`src/rtl/reorder_buffer_pkg.sv`:
```
// reorder_buffer_pkg: shared ROB constants, the per-entry payload type and the misprediction test.
//   ROB_IDX_W : log2 of the ROB entry count (the shared ROB_INDEX_BIT constant)
//   ROB_DEPTH : entry count derived from ROB_IDX_W
//   REG_IDX_W : architectural register index width
package reorder_buffer_pkg;
  localparam int ROB_IDX_W = 3;
  localparam int ROB_DEPTH = 2 ** ROB_IDX_W;
  localparam int REG_IDX_W = 5;

  typedef struct packed {
    logic [REG_IDX_W-1:0] rd;
    logic                 is_br;
    logic                 pred_jump;
    logic [31:0]          pc;
    logic [31:0]          value;
    logic                 jump;
    logic [31:0]          target;
  } rob_entry_t;

  function automatic logic mispredicted(input rob_entry_t e);
    return e.is_br && (e.jump != e.pred_jump);
  endfunction
endpackage

```
`src/rtl/reorder_buffer.sv`:
```
// reorder_buffer: circular in-order reorder buffer; allocates ids at issue, collects CDB
// results, commits one entry per cycle to the register file and flushes on a branch mispredict.
//   clk_in, rst_in (async, active-low), rdy_in (global stall when low)
//   issue_*   : instruction offered by issue; full / alloc_id report acceptance and its id
//   wb_*      : result bus write-back (value, actual branch outcome, redirect target)
//   qry_*     : two combinational operand lookups with same-cycle write-back bypass
//   set_value*: registered commit port toward the register file (id 0 = no write)
//   clear, clear_pc : registered one-cycle flush pulse and redirect PC
//   Optional ROB_DBG_COMMIT_EN adds dbg_commit / dbg_commit_addr (committed pc).
module reorder_buffer
  import reorder_buffer_pkg::*;
#(
  parameter int ROB_INDEX_BIT = ROB_IDX_W
) (
  input  logic                     clk_in,
  input  logic                     rst_in,
  input  logic                     rdy_in,
  input  logic                     issue_valid,
  input  logic [REG_IDX_W-1:0]     issue_rd,
  input  logic                     issue_is_br,
  input  logic                     issue_pred_jump,
  input  logic [31:0]              issue_pc,
  output logic                     full,
  output logic [ROB_INDEX_BIT-1:0] alloc_id,
  input  logic                     wb_valid,
  input  logic [ROB_INDEX_BIT-1:0] wb_rob_id,
  input  logic [31:0]              wb_value,
  input  logic                     wb_jump,
  input  logic [31:0]              wb_target,
  input  logic [ROB_INDEX_BIT-1:0] qry_id1,
  input  logic [ROB_INDEX_BIT-1:0] qry_id2,
  output logic                     qry_ready1,
  output logic                     qry_ready2,
  output logic [31:0]              qry_val1,
  output logic [31:0]              qry_val2,
  output logic [REG_IDX_W-1:0]     set_value_id,
  output logic [31:0]              set_value,
  output logic [ROB_INDEX_BIT-1:0] set_value_rob_id,
  output logic                     clear,
  output logic [31:0]              clear_pc
`ifdef ROB_DBG_COMMIT_EN
  , output logic                   dbg_commit,
  output logic [31:0]              dbg_commit_addr
`endif
);
  localparam int DEPTH = 2 ** ROB_INDEX_BIT;

  rob_entry_t                 ent_q [DEPTH];
  rob_entry_t                 ent_d [DEPTH];
  logic [DEPTH-1:0]           busy_q, busy_d, ready_q, ready_d;
  logic [ROB_INDEX_BIT-1:0]   head_q, head_d, tail_q, tail_d;
  logic [ROB_INDEX_BIT:0]     count_q, count_d;
  logic [REG_IDX_W-1:0]       set_value_id_q, set_value_id_d;
  logic [31:0]                set_value_q, set_value_d, clear_pc_q, clear_pc_d;
  logic [ROB_INDEX_BIT-1:0]   set_value_rob_id_q, set_value_rob_id_d;
  logic                       clear_q, clear_d;
  logic                       do_issue, do_commit, do_flush;

  assign full       = count_q == (ROB_INDEX_BIT+1)'(DEPTH);
  assign alloc_id   = tail_q;
  assign do_commit  = rdy_in && busy_q[head_q] && ready_q[head_q];
  assign do_flush   = do_commit && mispredicted(ent_q[head_q]);
  // full is sampled at the start of the cycle, so a commit never makes room for a same-cycle issue
  assign do_issue   = rdy_in && issue_valid && !full && !do_flush;

  assign qry_ready1 = busy_q[qry_id1] && (ready_q[qry_id1] || (wb_valid && wb_rob_id == qry_id1));
  assign qry_ready2 = busy_q[qry_id2] && (ready_q[qry_id2] || (wb_valid && wb_rob_id == qry_id2));
  assign qry_val1   = (wb_valid && wb_rob_id == qry_id1) ? wb_value : ent_q[qry_id1].value;
  assign qry_val2   = (wb_valid && wb_rob_id == qry_id2) ? wb_value : ent_q[qry_id2].value;

  assign set_value_id     = set_value_id_q;
  assign set_value        = set_value_q;
  assign set_value_rob_id = set_value_rob_id_q;
  assign clear            = clear_q;
  assign clear_pc         = clear_pc_q;

  always_comb begin
    ent_d   = ent_q;
    busy_d  = busy_q;
    ready_d = ready_q;
    head_d  = head_q;
    tail_d  = tail_q;
    if (rdy_in && wb_valid && busy_q[wb_rob_id]) begin
      ready_d[wb_rob_id]        = 1'b1;
      ent_d[wb_rob_id].value    = wb_value;
      ent_d[wb_rob_id].jump     = wb_jump;
      ent_d[wb_rob_id].target   = wb_target;
    end
    if (do_issue) begin
      ent_d[tail_q]   = '{rd: issue_rd, is_br: issue_is_br, pred_jump: issue_pred_jump,
                          pc: issue_pc, value: '0, jump: 1'b0, target: '0};
      busy_d[tail_q]  = 1'b1;
      ready_d[tail_q] = 1'b0;
      tail_d          = tail_q + 1'b1;
    end
    if (do_commit) begin
      busy_d[head_q]  = 1'b0;
      ready_d[head_q] = 1'b0;
      head_d          = head_q + 1'b1;
    end
    count_d = count_q + {{ROB_INDEX_BIT{1'b0}}, do_issue} - {{ROB_INDEX_BIT{1'b0}}, do_commit};
    if (do_flush) begin
      busy_d  = '0;
      ready_d = '0;
      head_d  = '0;
      tail_d  = '0;
      count_d = '0;
    end
  end

  // Branches never write a register, so a committing branch drives id 0.
  always_comb begin
    set_value_id_d     = rdy_in ? ((do_commit && !ent_q[head_q].is_br) ? ent_q[head_q].rd : '0) : set_value_id_q;
    set_value_d        = do_commit ? ent_q[head_q].value : set_value_q;
    set_value_rob_id_d = do_commit ? head_q : set_value_rob_id_q;
    clear_d            = rdy_in ? do_flush : clear_q;
    clear_pc_d         = do_flush ? ent_q[head_q].target : clear_pc_q;
  end

  always_ff @(posedge clk_in) ent_q <= ent_d;

  always_ff @(posedge clk_in or negedge rst_in) begin
    if (!rst_in) begin
      busy_q             <= '0;
      ready_q            <= '0;
      head_q             <= '0;
      tail_q             <= '0;
      count_q            <= '0;
      set_value_id_q     <= '0;
      set_value_q        <= '0;
      set_value_rob_id_q <= '0;
      clear_q            <= 1'b0;
      clear_pc_q         <= '0;
    end else begin
      busy_q             <= busy_d;
      ready_q            <= ready_d;
      head_q             <= head_d;
      tail_q             <= tail_d;
      count_q            <= count_d;
      set_value_id_q     <= set_value_id_d;
      set_value_q        <= set_value_d;
      set_value_rob_id_q <= set_value_rob_id_d;
      clear_q            <= clear_d;
      clear_pc_q         <= clear_pc_d;
    end
  end

`ifdef ROB_DBG_COMMIT_EN
  logic        dbg_commit_q, dbg_commit_d;
  logic [31:0] dbg_commit_addr_q, dbg_commit_addr_d;

  assign dbg_commit      = dbg_commit_q;
  assign dbg_commit_addr = dbg_commit_addr_q;

  always_comb begin
    dbg_commit_d      = rdy_in ? do_commit : dbg_commit_q;
    dbg_commit_addr_d = do_commit ? ent_q[head_q].pc : dbg_commit_addr_q;
  end

  always_ff @(posedge clk_in or negedge rst_in) begin
    if (!rst_in) begin
      dbg_commit_q      <= 1'b0;
      dbg_commit_addr_q <= '0;
    end else begin
      dbg_commit_q      <= dbg_commit_d;
      dbg_commit_addr_q <= dbg_commit_addr_d;
    end
  end
`endif
endmodule
```
`config.mk`:
```
export PLATFORM = ihp-sg13g2
export DESIGN_NAME = reorder_buffer
export DESIGN_NICKNAME = d
export VERILOG_FILES = /design/src/rtl/reorder_buffer_pkg.sv /design/src/rtl/reorder_buffer.sv
export SDC_FILE = /design/constraint.sdc
export NUM_CORES = 2
export LEC_CHECK = 0
export ABC_AREA = 1
export BUFFER_PORTS_ARGS = -buffer_cell sg13g2_buf_2
export CAP_MARGIN = 20
export CORE_MARGIN = 20
export CORE_UTILIZATION = 55
export DETAILED_ROUTE_END_ITERATION = 10
export GPL_ROUTABILITY_DRIVEN = 0
export PLACE_DENSITY = 0.81
export SYNTH_ARGS = -nofsm -noshare
export SYNTH_HDL_FRONTEND = slang
export SYNTH_SLANG_ARGS = --single-unit
```
`constraint.sdc`:
```
create_clock -name clk_in -period 1.57 [get_ports clk_in]
set_input_delay 0.2355 -clock clk_in [delete_from_list [all_inputs] [get_ports clk_in]]
set_output_delay 0.2355 -clock clk_in [all_outputs]
set_load 0.005 [all_outputs]
```
# Word-level counts from Yosys, hierarchy flattened
# Index checks and enable logic that the tools add are counted.
# totals
reg_bits,931
input_bits,118
out_inout_bits,143
elab_cells,185
# classes
add_sub_neg,4
n_lt_le_gt_ge,15
n_eq_ne,4
n_mux,58
bitwise,12
n_reduce_logical,26
# ops
operator,n
bitwise mux 832 bit,4
two-way mux 832 bit,2
demux 104 bit (select 3 bit),4
binary-select mux 104 bit (select 3 bit),3
two-way mux 65 bit,5
two-way mux 104 bit,3
two-way mux 32 bit,3
two-way mux 8 bit,7
two-way mux 33 bit,1
AND 8 bit,3
binary-select mux 1 bit (select 3 bit),7
>= comparator 4 bit (second input constant),5
< comparator 3 x 4 -> 1 bit (second input constant),5
inverter 3 -> 4 bit,5
logical AND 1 bit,19
inverter 8 bit,2
bitwise OR 8 bit,2
two-way mux 3 bit,4
two-way mux 1 bit,10
demux 1 bit (select 3 bit),3
>= comparator 3 x 1 -> 1 bit (second input constant),3
< comparator 4 x 1 -> 1 bit (second input constant),2
adder 3 x 1 -> 3 bit (second input constant),2
equality test 3 bit,2
9 further kinds,13

# Depth between registers and ports, before layout
# depth
depth_word,13
depth_mapped,21
ltp_nobuf,18

# Least setup slack after synthesis
# OpenSTA, ideal clock, no wires.
# synth_path
path_type,reg2reg
from,reg head_q[1]
to,reg ent_q[409] (netlist name)
setup_ps,122
arrival_time_ps,1517
slack_ps,-69
path_stages_with_launch,20
period_less_slack_ps,1639
cell_sequence,dfrbpq_1 -> buf_16 -> nor2_2 -> buf_4 -> nand2_1 -> nor2b_1 -> nor2_2 -> nand2_1 -> nor2b_1 -> nand2_1 -> nand2_1 -> nand2_2 -> buf_8 -> nand2_2 -> nor2_2 -> inv_2 -> nor3_1 -> buf_4 -> buf_8 -> mux2_1
# synth_via
elab_chain_len,10
elab_cells_between_ends,16
cone_classes,1 x eq/ne; 8 x mux; 1 x bitwise; 6 x reduce/logical
# synth_rtl
item,line_no,source
"start, declared",reorder_buffer.sv:51,"logic [ROB_INDEX_BIT-1:0] head_q, head_d, tail_q, tail_d;"
"start signal, assigned",reorder_buffer.sv:126,head_q <= '0;
"start signal, assigned",reorder_buffer.sv:137,head_q <= head_d;
inverter 3 -> 4 bit (implied by the code),reorder_buffer.sv:62,assign do_flush = do_commit && mispredicted(ent_q[head_q]);
binary-select mux 104 bit (select 3 bit),reorder_buffer.sv:62,
two-way mux 104 bit (2 in series),n/a,
!= test 1 bit,reorder_buffer_pkg.sv:21,return e.is_br && (e.jump != e.pred_jump);
logical AND 1 bit,reorder_buffer_pkg.sv:21,
logical AND 1 bit *,reorder_buffer.sv:62,
zero test 1 bit *,reorder_buffer.sv:64,assign do_issue = rdy_in && issue_valid && !full && !do_flush;
logical AND 1 bit *,reorder_buffer.sv:64,
two-way mux 832 bit *,reorder_buffer.sv:89,if (do_issue) begin
"end signal, assigned",reorder_buffer.sv:120,always_ff @(posedge clk_in) ent_q <= ent_d;
"end, declared",reorder_buffer.sv:48,rob_entry_t ent_q [DEPTH];
# Mark *: on every way between the ends. The rest lies on a longest branch, timed or not. The select of a mux whose other input is x is not followed.
# A chain may end at the register's enable or synchronous reset.

# Worst setup path in the final report
# layout_path
from,reg head_q[0]
to,reg ent_q[103] (netlist name)
# The elaborated chain is that of the path after synthesis.

==> metrics.md <==
| Metric | Value |
|---|---|
| Clock tree buffer depth | 3 |
| Post-Route WL | 221000 µm |
| Drt wl/cell | 36.4 µm |
| Post-Synthesis Cells | 4691 |
| Cell mode on critical path | buf_8 |
| Setup slack, reg-to-reg | -0.41 ns |
| Non-filler cells, final | 6063 |
| Via count | 42900 |
| Min Tclk post-route | 1.98 ns |
| Fin area | 0.0914 mm² |
| Ant diodes | 0 |
| Later-pin clock latency in the skew report | 0.36 ns |
| Commonest non-fill, non-tap cell in the layout | nand2_1 |
| Worst hold margin | 0.110 ns |
| Outcome | finished with violations |
| Chip Height | 391 µm |
| Global route overflow | 0 |
| Share of layout cells above drive strength 1 | 22.2% |
| Root Buffer | buf_16 |
| Core area | 0.122 mm² |
| WP data required | 1.76 ns |
| Hold path cells | 3 |
| Fin. Hold Viols | 0 |
| DP Cell Count | 5887 |
| Failing checks | max-fanout violations, negative setup slack |
| Mean Syn Cell Area | 14.4 µm² |
| First-pass GRT wire length | 305000 µm |
| Max-fanout violation count | 1 |
| Pin count of the biggest net entering global routing | 17 |
| Total track usage | 17.2% |
| Yosys cell types | 32 |
| Reg2Reg Launch Point | head_q[0] |
| Die W | 391 µm |
| RSZ-0062 raised after global routing | yes |
| Final setup margin | -0.407 ns |
| Hold Crit Class | in -> reg |
| Rows | 92 |
| Initial antenna violation count | 0 |
| Critical path, cell by cell | buf_8 > buf_1 > nand3_1 > nand2_1 > nand2_1 > nor2b_1 > nand2_1 > nand2_2 > nand2_2 > buf_4 > buf_8 > inv_8 > nor3_2 > buf_8 > buf_1 > buf_8 > nor2_2 > a21oi_1 |
| Port Buffers | 228 |
| Area Overhead vs Synth | 35.0% |
| Most frequent cells in the layout | nand2_1, dfrbpq_1, tiehi |
| Hpwl dp | 150000 µm |
| Register area share after synthesis | 48.9% |
| Pre-antenna DRT Iters | 5 |
| Register bit total from synthesis | 675 |
| Crit start category | flip-flop |
| Crit end category | flip-flop |
| WP data arrival | 2.17 ns |
| Fin nets | 6171 |
| Final setup fails | 732 |
| Iter 0 DRT Violations | 5058 |
| Final Max Slew Viols | 0 |
| Worst Path Class, Setup | reg -> reg |
| Layout fillers | 4686 |
| Clk_skew | 0.0181 ns |
| Pwr Total | 74.1 mW |
| Maximum vdd ir drop | 23800 µV |
| Critical Path Max Stage Delay | 0.25 ns |
| Pwr dens | 811 mW/mm² |
| Metal3 Wirelength | 87500 µm |
| Hold endpoint | ent_q[306] |
| Clk pin slew, worst setup/hold paths | 0.03 ns |
| Num CTS Buffers | 102 |
| Cell Area, Synth | 0.0677 mm² |
| HP Start | issue_is_br |
| Number of global-route vias before repair | 38600 |
| Metal4 wire len | 32600 µm |
| # Max-Cap Violations | 0 |
| FMAX | 506 MHz |
| Worst r2r path cells | 18 |
| Synth warnings | 1 |
| Least-Margin Pin Slew | 0.338 ns |
| Vias/cell | 7.07 |
| Initial core utilization | 55.5% |
| Tap cells | 0 |
| Critical Path Fanout Max | 8 |
| Die area | 0.153 mm² |
| Num ports | 261 |
| Setup WS pre-CTS | -0.371 ns |
| Final ANT Viol Nets | 0 |
| H-tree depth | 4 |
| DRC | 0 |
| RR Endpoint | ent_q[103] |
| Tcrit/Tclk final | 126% |
| CTS Sinks | 675 |
| Crit-path slowest cell | dfrbpq_2 |
| DP Area | 0.0803 mm² |
| CTS tree | done |
| Slew headroom | 86.5% |
| Metal2 WL | 99100 µm |
| Leakage power | 2810 nW |
## timing repair
| item | 4_1_cts | 5_1_grt |
|---|---|---|
| endpoints found under the hold margin | 0 | 1 |
| pin swaps | 50 | 24 |
| resized for setup | 495 | 241 |
| setup endpoints to repair | 733 | 740 |
| setup buffers | 35 | 39 |
| hold buffers | 0 | 1 |
## worst max-delay path, delay by kind of cell, from the launching register on
family / cells / cell delay, ns
and+or+nand+nor: 9 / 0.72
buffers and inverters: 8 / 0.72
AOI/OAI and AO/OA: 1 / 0.14
DFF: 1 / 0.25
## power by group
group | internal, mW | switching (mW)
Sequential | 33.4 | 4.08
Clock | 10.5 | 5.52
Combinational | 8.75 | 11.8
Total | 52.7 | 21.4
## logic make-up (layout without fill, tap and decap cells)
| logic type | count (synthesis) | after routing | synth area share, % |
|---|---|---|---|
| compound gates | 1517 | 1517 | 21.6 |
| xor+xnor | 3 | 3 | 0.0644 |
| buf+inv | 743 | 1540 | 8.57 |
| flops | 675 | 675 | 48.9 |
| mux | 48 | 48 | 1.29 |
| other cells | 1 | 576 | 0.0107 |
| simple gates | 1704 | 1704 | 19.6 |
## area by class of cell
type                            count  area, µm²  share of cell area (%)
Clock buffer                      114       5170                    5.66
Tie cell                          576       4180                    4.58
Sequential cell                   675      33100                    36.2
Multi-Input combinational cell   3272      31100                    34.1
Timing Repair Buffer             1162      16300                    17.8
Inverter                          264       1550                    1.70
## metrics by stage
stage               utilization (%)  setup TNS, ns
floorplan                         -        -0.0578
global placement               65.9        -139.27
detailed placement             65.9        -188.79
CTS                            73.4         -87.61
global route                   75.0        -236.81
finish                         75.0        -169.97
## flip-flops by register name, indices dropped and copies added (netlist names)
name	flops
alloc_id	3
busy_q	8
clear	1
clear_pc	32
count_q	4
ent_q	576
head_q	3
ready_q	8
set_value	32
set_value_id	5
set_value_rob_id	3
## cells in the mapped netlist (all sizes together)
cell type	n	area (µm²)
nand2	951	6970
a21oi	803	7300
dfrbpq	675	33100
buf	479	4320
o21ai	449	4070
nor2	345	2540
inv	264	1470
nand3	218	1980
a22oi	169	1830
nor3	104	958
a221oi	95	1380
mux2	48	871
nand2b	47	426
nand4	29	316
nor2b	8	76.2
and3	2	25.4
xor2	2	29.0
a21o	1	12.7
tiehi	1	7.26
xnor2	1	14.5
## worst max-delay path by stage
stage                    from    endpoint  slack, ns  cells past startpoint
global placement    head_q[1]  ent_q[829]      -0.30                     17
finish              head_q[0]  ent_q[103]      -0.41                     18
global route        head_q[0]  ent_q[103]      -0.53                     18
detailed placement  head_q[1]  ent_q[565]      -0.37                     17
CTS                 head_q[1]  ent_q[409]      -0.21                     17
floorplan           head_q[2]  ent_q[409]      -0.02                     19
## layer usage
layer / track usage [%] / share of wire, %
Metal5: 0 / 0.73
Metal2: 42.9 / 45
Metal4: 2.65 / 15
Metal3: 25.1 / 40
Note: power is estimated with default switching activity, not from simulation.
